## config.mk

```make
export PLATFORM = ihp-sg13g2
export DESIGN_NAME = id_stage
export DESIGN_NICKNAME = d
export VERILOG_FILES = /design/src/rtl/id_stage.sv
export SDC_FILE = /design/constraint.sdc
export NUM_CORES = 1
export LEC_CHECK = 0
export BUFFER_PORTS_ARGS = -buffer_cell sg13g2_buf_2
export CAP_MARGIN = 20
export CELL_PAD_IN_SITES_DETAIL_PLACEMENT = 1
export CELL_PAD_IN_SITES_GLOBAL_PLACEMENT = 2
export CORE_MARGIN = 25
export CORE_UTILIZATION = 25
export CTS_CLUSTER_DIAMETER = 40
export CTS_CLUSTER_SIZE = 8
export DETAILED_ROUTE_END_ITERATION = 12
export PLACE_DENSITY_LB_ADDON = 0.2
export SLEW_MARGIN = 10
export SYNTH_ARGS = -nofsm -noshare
export SYNTH_HDL_FRONTEND = slang
export SYNTH_SLANG_ARGS = --single-unit
```

## constraint.sdc

```tcl
create_clock -name clk -period 2.78 [get_ports clk]
set_input_delay 0.278 -clock clk [delete_from_list [all_inputs] [get_ports clk]]
set_output_delay 0.278 -clock clk [all_outputs]
set_load 0.03 [all_outputs]
```

## src/rtl/id_stage.sv

```systemverilog
// Decode stage of the 8-bit CPU: decodes fetch bytes, resolves operands from the
// register file with EXE forwarding and writeback bypass, and registers the bundle into EXE.
module id_stage #(
    parameter int NREG = 4,
    parameter int DW   = 8
) (
    input  logic          clk,
    input  logic          rst,
    input  logic [7:0]    instr,
    input  logic          instr_valid,
    output logic          instr_ready,
    input  logic          hold,
    input  logic          flush,
    input  logic          wb_en,
    input  logic [1:0]    wb_addr,
    input  logic [DW-1:0] wb_data,
    input  logic          fwd_en,
    input  logic [1:0]    fwd_addr,
    input  logic [DW-1:0] fwd_data,
    output logic [3:0]    ex_op,
    output logic [DW-1:0] ex_s1,
    output logic [DW-1:0] ex_s2,
    output logic [DW-1:0] ex_imm,
    output logic [1:0]    ex_dest,
    output logic          ex_wen,
    output logic          ex_valid,
    output logic          ill_instr
);

    typedef enum logic {DECODE = 1'b0, IMM = 1'b1} state_t;

    state_t        state_q, state_d;
    logic [1:0]    ra_lat_q, ra_lat_d;
    logic [DW-1:0] rf_q [NREG];
    logic [DW-1:0] rf_d [NREG];
    logic [3:0]    ex_op_q, ex_op_d;
    logic [DW-1:0] ex_s1_q, ex_s1_d;
    logic [DW-1:0] ex_s2_q, ex_s2_d;
    logic [DW-1:0] ex_imm_q, ex_imm_d;
    logic [1:0]    ex_dest_q, ex_dest_d;
    logic          ex_wen_q, ex_wen_d;
    logic          ex_valid_q, ex_valid_d;
    logic          ill_q, ill_d;

    logic          accept;
    logic [3:0]    op;
    logic [1:0]    ra, rb;
    logic [DW-1:0] s1_res, s2_res;

    assign op          = instr[7:4];
    assign ra          = instr[3:2];
    assign rb          = instr[1:0];
    assign instr_ready = !hold && !rst;
    assign accept      = instr_valid && instr_ready;

    // EXE result is newer than the writeback value, which is newer than the file.
    function automatic logic [DW-1:0] resolve(input logic [1:0] x, input logic [DW-1:0] rf_val);
        if (fwd_en && fwd_addr == x)     return fwd_data;
        else if (wb_en && wb_addr == x)  return wb_data;
        else                             return rf_val;
    endfunction

    assign s1_res = resolve(ra, rf_q[ra]);
    assign s2_res = resolve(rb, rf_q[rb]);

    always_comb begin
        state_d    = state_q;
        ra_lat_d   = ra_lat_q;
        ex_op_d    = ex_op_q;
        ex_s1_d    = ex_s1_q;
        ex_s2_d    = ex_s2_q;
        ex_imm_d   = ex_imm_q;
        ex_dest_d  = ex_dest_q;
        ex_wen_d   = ex_wen_q;
        ex_valid_d = ex_valid_q;
        ill_d      = ill_q;
        for (int i = 0; i < NREG; i++) rf_d[i] = rf_q[i];
        if (wb_en) rf_d[wb_addr] = wb_data;

        if (flush || (!hold && !accept)) begin
            // Bubble: the whole bundle is zeroed so EXE never sees stale fields.
            ex_op_d    = '0;
            ex_s1_d    = '0;
            ex_s2_d    = '0;
            ex_imm_d   = '0;
            ex_dest_d  = '0;
            ex_wen_d   = 1'b0;
            ex_valid_d = 1'b0;
            ill_d      = 1'b0;
            if (flush) state_d = DECODE;
        end else if (!hold) begin
            ex_op_d    = '0;
            ex_s1_d    = '0;
            ex_s2_d    = '0;
            ex_imm_d   = '0;
            ex_dest_d  = '0;
            ex_wen_d   = 1'b0;
            ex_valid_d = 1'b0;
            ill_d      = 1'b0;
            if (state_q == IMM) begin
                ex_op_d    = 4'hf;
                ex_imm_d   = instr;
                ex_dest_d  = ra_lat_q;
                ex_wen_d   = 1'b1;
                ex_valid_d = 1'b1;
                state_d    = DECODE;
            end else begin
                case (op)
                    4'h1, 4'h2, 4'h3, 4'h4, 4'h5, 4'h7, 4'h8, 4'h6, 4'he: begin
                        ex_op_d    = op;
                        ex_s1_d    = s1_res;
                        ex_s2_d    = s2_res;
                        ex_dest_d  = ra;
                        ex_wen_d   = (op != 4'h6) && (op != 4'he);
                        ex_valid_d = 1'b1;
                    end
                    4'h9, 4'ha, 4'hb, 4'hc, 4'hd: ill_d = 1'b1;
                    4'hf: begin
                        ra_lat_d = ra;
                        state_d  = IMM;
                    end
                    default: ;
                endcase
            end
        end
    end

    always_ff @(posedge clk) begin
        if (rst) begin
            state_q    <= DECODE;
            ra_lat_q   <= '0;
            ex_op_q    <= '0;
            ex_s1_q    <= '0;
            ex_s2_q    <= '0;
            ex_imm_q   <= '0;
            ex_dest_q  <= '0;
            ex_wen_q   <= 1'b0;
            ex_valid_q <= 1'b0;
            ill_q      <= 1'b0;
            for (int i = 0; i < NREG; i++) rf_q[i] <= '0;
        end else begin
            state_q    <= state_d;
            ra_lat_q   <= ra_lat_d;
            ex_op_q    <= ex_op_d;
            ex_s1_q    <= ex_s1_d;
            ex_s2_q    <= ex_s2_d;
            ex_imm_q   <= ex_imm_d;
            ex_dest_q  <= ex_dest_d;
            ex_wen_q   <= ex_wen_d;
            ex_valid_q <= ex_valid_d;
            ill_q      <= ill_d;
            for (int i = 0; i < NREG; i++) rf_q[i] <= rf_d[i];
        end
    end

    assign ex_op     = ex_op_q;
    assign ex_s1     = ex_s1_q;
    assign ex_s2     = ex_s2_q;
    assign ex_imm    = ex_imm_q;
    assign ex_dest   = ex_dest_q;
    assign ex_wen    = ex_wen_q;
    assign ex_valid  = ex_valid_q;
    assign ill_instr = ill_q;

endmodule

```

Word-level counts from Yosys, hierarchy flattened:

Memories as Yosys holds them, arrays and structs flattened.
Index checks and enable logic that the tools add are counted.

* $lt $le $gt $ge: 2
* equality and inequality tests: 23
* mux-type cells: 35
* bitwise gates (word level): 8
* reduce and logical (&&, ||, !) cells: 18

Operators with widths (number)
* $mux 8: 14
* $bwmux 32: 1
* $eq 4x4->1 const B: 8
* $mux 32: 1
* $demux 8 s2: 1
* $eq 4x3->1 const B: 4
* $mux 1: 14
* $logic_and 1x1->1: 9
* $reduce_or 9->1: 1
* $eq 2x2->1: 4
* $eq 4x2->1 const B: 2
* $mux 4: 2
* $reduce_or 5->1: 1
* $eq 4x1->1 const B: 1
* $mux 2: 2
* $ne 4x3->1 const B: 1
* $ne 4x4->1 const B: 1
* $or 1x1->1: 4
* $reduce_and 4->1: 1
* $ge 3x3->1 const B: 1
* $logic_not 1->1: 3
* $lt 3x1->1 const B: 1
* $not 1->1: 3
* $not 2->3: 1
* 5 further kinds: 5

* register bits: 36
* RAM bits: 32
* input port bits: 35
* output and inout bits: 34
* logic and storage cells: 97
* memories: 1

Memories
* rf_q: depth 4, width 8, rd ports 6, clocked after memory_dff 0, write ports 4, RTL line 34 `logic [DW-1:0] rf_q [NREG];`

Logic depth before layout (Yosys ltp):

* depth in word-level cells: 8
* depth in mapped cells: 8
* gate-level depth less buffers: 5

Worst setup path after synthesis:

No wires, ideal clock.

* path kind: input to register
* start: input port instr[2]
* end: register ex_s1_q[4], in the netlist ex_s1[4]
* setup time: 119 ps
* arrival time: 1057 ps
* data required time: 2661 ps
* setup slack: 1604 ps
* cell stages on the path: 4
* buffers on the path: 1
* cell sequence: buf_1 > mux4_1 > mux2_1 > a21o_1

* word-level cells in the longest chain between the ends: 6
* elaborated cells between the ends (all ways): 9
* classes of those cells: eq/ne (2); mux (4); reduce/logical (2); memory (1)

RTL lines
* start, declared: RTL line 9 `input logic [7:0] instr,`
* parallel branches: the longest is 3 deep, another holds $mem_v2 4x8
* $mux 8 (*): RTL line 58 `if (fwd_en && fwd_addr == x) return fwd_data;`
* $mux 8 (*): RTL line 108 `case (op)`
* $mux 8 (*): RTL line 100 `if (state_q == IMM) begin`
* end signal, assigned: RTL line 145 `ex_s1_q <= ex_s1_d;`
* end, declared: RTL line 37 `logic [DW-1:0] ex_s1_q, ex_s1_d;`

Every way passes the cells marked *.
A chain may end at the register's enable or synchronous reset.

Final worst setup path:

* start: register state_q
* end: register ex_s1_q[4], in the netlist ex_s1[4]

* word-level cells in the longest chain between the ends: 1

RTL lines
* start, declared: RTL line 32 `state_t state_q, state_d;`
* start signal, assigned: RTL line 142 `state_q <= state_d;`
* $mux 8: RTL line 100

No other way between the ends.

==> summary.txt <==
GRT
  • GRT Util Overall: 5.29%
  • Vias in the first global route: 3,487
  • Global-route wire length before repair: 26,100 um
  • Initial antenna violation count: 0
  • Largest net degree at the start of global routing: 17
  • Grt total ovfl: 0

Placement
  • DP HPWL: 13,200 um
  • Placed Cells: 510
  • Placed inst area: 7770 um2
  • GP Congestion: 0.517
  • PortBufs: 68

Power and ir drop
  • Pwr/cell area: 326 nW/um2
  • VDD IR max: 5700 uV
  • LEAKAGE: 1110 nW

Worst setup path
  • Type of the worst setup path: flip-flop to flip-flop
  • FF-to-FF path depth: 4
  • Crit end category: flip-flop
  • Startpoint class of the critical path: flip-flop
  • Crit-path max FO: 8
  • Crit path DAT: 1660 ps
  • Critical Path RT: 2960 ps

Routing
  • WL final: 17,300 um
  • DR WL/cell: 32.1 um
  • Antenna-violating nets left: 0
  • WL Metal2: 9310 um
  • Via/cell ratio: 5.76
  • Via count: 3,104
  • WL Metal3: 7920 um
  • Initial DRC Count: 107
  • Residual DRC count: 0
  • Metal4 wire len: 56 um
  • DR pass1 iterations: 4

Clock network
  • # Post-CTS Setup Buffers: 0
  • Worst-skew pair later-pin latency: 300 ps
  • Worst-path clk slew: 30 ps
  • Total CTS buffers: 17
  • Clk root buf: buf_8
  • CTS tree: built
  • Clk sinks: 68
  • Hold_buf cts: 0
  • CTS HTree Levels: 4
  • PostCTS Resize Cnt: 0
  • Clock Tree Buf Depth: 2

Synthesis
  • Average size of a mapped cell: 17.6 um2
  • Seq cells post-synth: 68
  • Most frequent cell after synthesis: nand2_1
  • Share of Yosys cell area claimed by the top area cell type: 49.5%
  • Seq/Total Area, Yosys: 49.5%
  • Syn. warnings: 1
  • Synth Flop Type: dfrbpq_1
  • Synth area leader: dfrbpq_1
  • Synth unique cells: 27
  • Synth top area cells: dfrbpq_1, nand2_1, mux4_1
  • Synthesized netlist cell count: 381
  • Synth Cell Area: 6720 um2
  • Post-synth top cells: nand2_1, dfrbpq_1, a21oi_1, o21ai_1, buf_1

Run status
  • Outcome: finished with violations
  • Failing checks: max-fanout violations

Final layout
  • Syn-to-layout area delta: 27.7%
  • # fillers: 1,924
  • Share of layout cells above drive strength 1: 16.7%
  • N_diodes: 0
  • Fin area: 8590 um2
  • Fin cells: 539
  • Nets: 564

Timing
  • Setup tns final: 0 ps
  • Final Critical Period: 1480 ps
  • Setup violators final: 0
  • Final Hold Fails: 0
  • Max-slew violation count: 0
  • Max_slew headroom: 77.4%
  • Max-fanout violation count: 1
  • Final period util: 53.1%
  • Clk_skew: 10.5 ps
  • Least-Margin Pin Slew: 567 ps
  • Max Freq: 0.677 GHz
  • Unrepaired setup endpoints after global routing: no

Floorplan
  • Die height: 214 um
  • Die area: 45,800 um2
  • Number of cell rows: 43
  • Io pins: 69
  • # Taps: 0
  • Core area: 26,500 um2
  • Die Wd: 214 um
  • Initial Utilization: 25.3%

Worst hold path
  • Hold depth: 2
  • Hold Crit Class: primary input to flip-flop

Run
  • Max-cap violations: 0
[cells by family after synthesis]
family	Yosys count	synth area share, %
AO/OA/AOI/OAI	92	13.8
XOR/XNOR	8	1.73
buffers and inverters	29	3.21
flip-flops	68	49.5
multiplexers	32	13.4
other	1	0.108
AND/OR/NAND/NOR	151	18.2
[final timing paths]
kind	startpoint	to	slack, ps
max	state_q	ex_s1[4]	1300
min	rst	ra_lat_q[0]	150
max reg2reg	state_q	ex_s1[4]	1300
min reg2reg	ra_lat_q[0]	ra_lat_q[0]	300
[layer usage]
metal | track usage [%] | share of wire (%)
Metal2 | 13.0 | 54
Metal3 | 8.65 | 46
Metal4 | 0 | 0.32
Metal5 | 0 | 0
[critical path: stages (launching register included)]
cell      delay [ps]
dfrbpq_1         240
nor2_1           260
nand4_1          540
o21ai_1          210
a21o_1           110
[through the flow]
step | power, mW | hold WS, ps | setup slack [ps] | utilization, %
floorplan | 1.49 | 282 | 1600 | -
global placement | 1.56 | 294 | 1120 | 29.3
detailed placement | 1.56 | 293 | 1040 | 29.3
CTS | 2.82 | 142 | 1240 | 32.4
global route | 2.89 | 131 | 1120 | 32.4
finish | 2.80 | 152 | 1300 | 32.4
[flip-flops by register name, summed over array words and instances, names as in the netlist, 2 cells and up]
signal / cells
rf_q: 32
ex_imm: 8
ex_s1: 8
ex_s2: 8
ex_op: 4
ex_dest: 2
ra_lat_q: 2
[power breakdown]
group / internal, mW / switching (mW) / total [mW]
sequential: 1.35 / 0.00878 / 1.36
combinational: 0.0797 / 0.106 / 0.185
clock: 0.874 / 0.375 / 1.25
total: 2.30 / 0.490 / 2.80
[layout by cell type, fill, tap and decap left out, drive strengths merged, types with 3 or more instances in the layout]
master	instances
a21o	16
xnor2	8
a22oi	10
and2	3
tiehi	68
nor2b	11
nand2	97
o21ai	20
mux4	16
inv	16
a221oi	3
nor2	15
and3	4
dfrbpq	68
nand2b	4
buf	104
nand3	4
a21oi	43
mux2	16
nand4	6
[area by class of cell]
class / count / area (um2) / share of cell area (%)
clock buffers: 17 / 749 / 8.73
clock inverters: 12 / 65.3 / 0.761
inverters: 4 / 21.8 / 0.254
multi-input cells: 283 / 3170 / 36.9
flip-flops and latches: 68 / 3330 / 38.8
tie cells: 68 / 494 / 5.75
repair buffers: 87 / 755 / 8.79
Note: power is estimated with default switching activity, not from simulation.
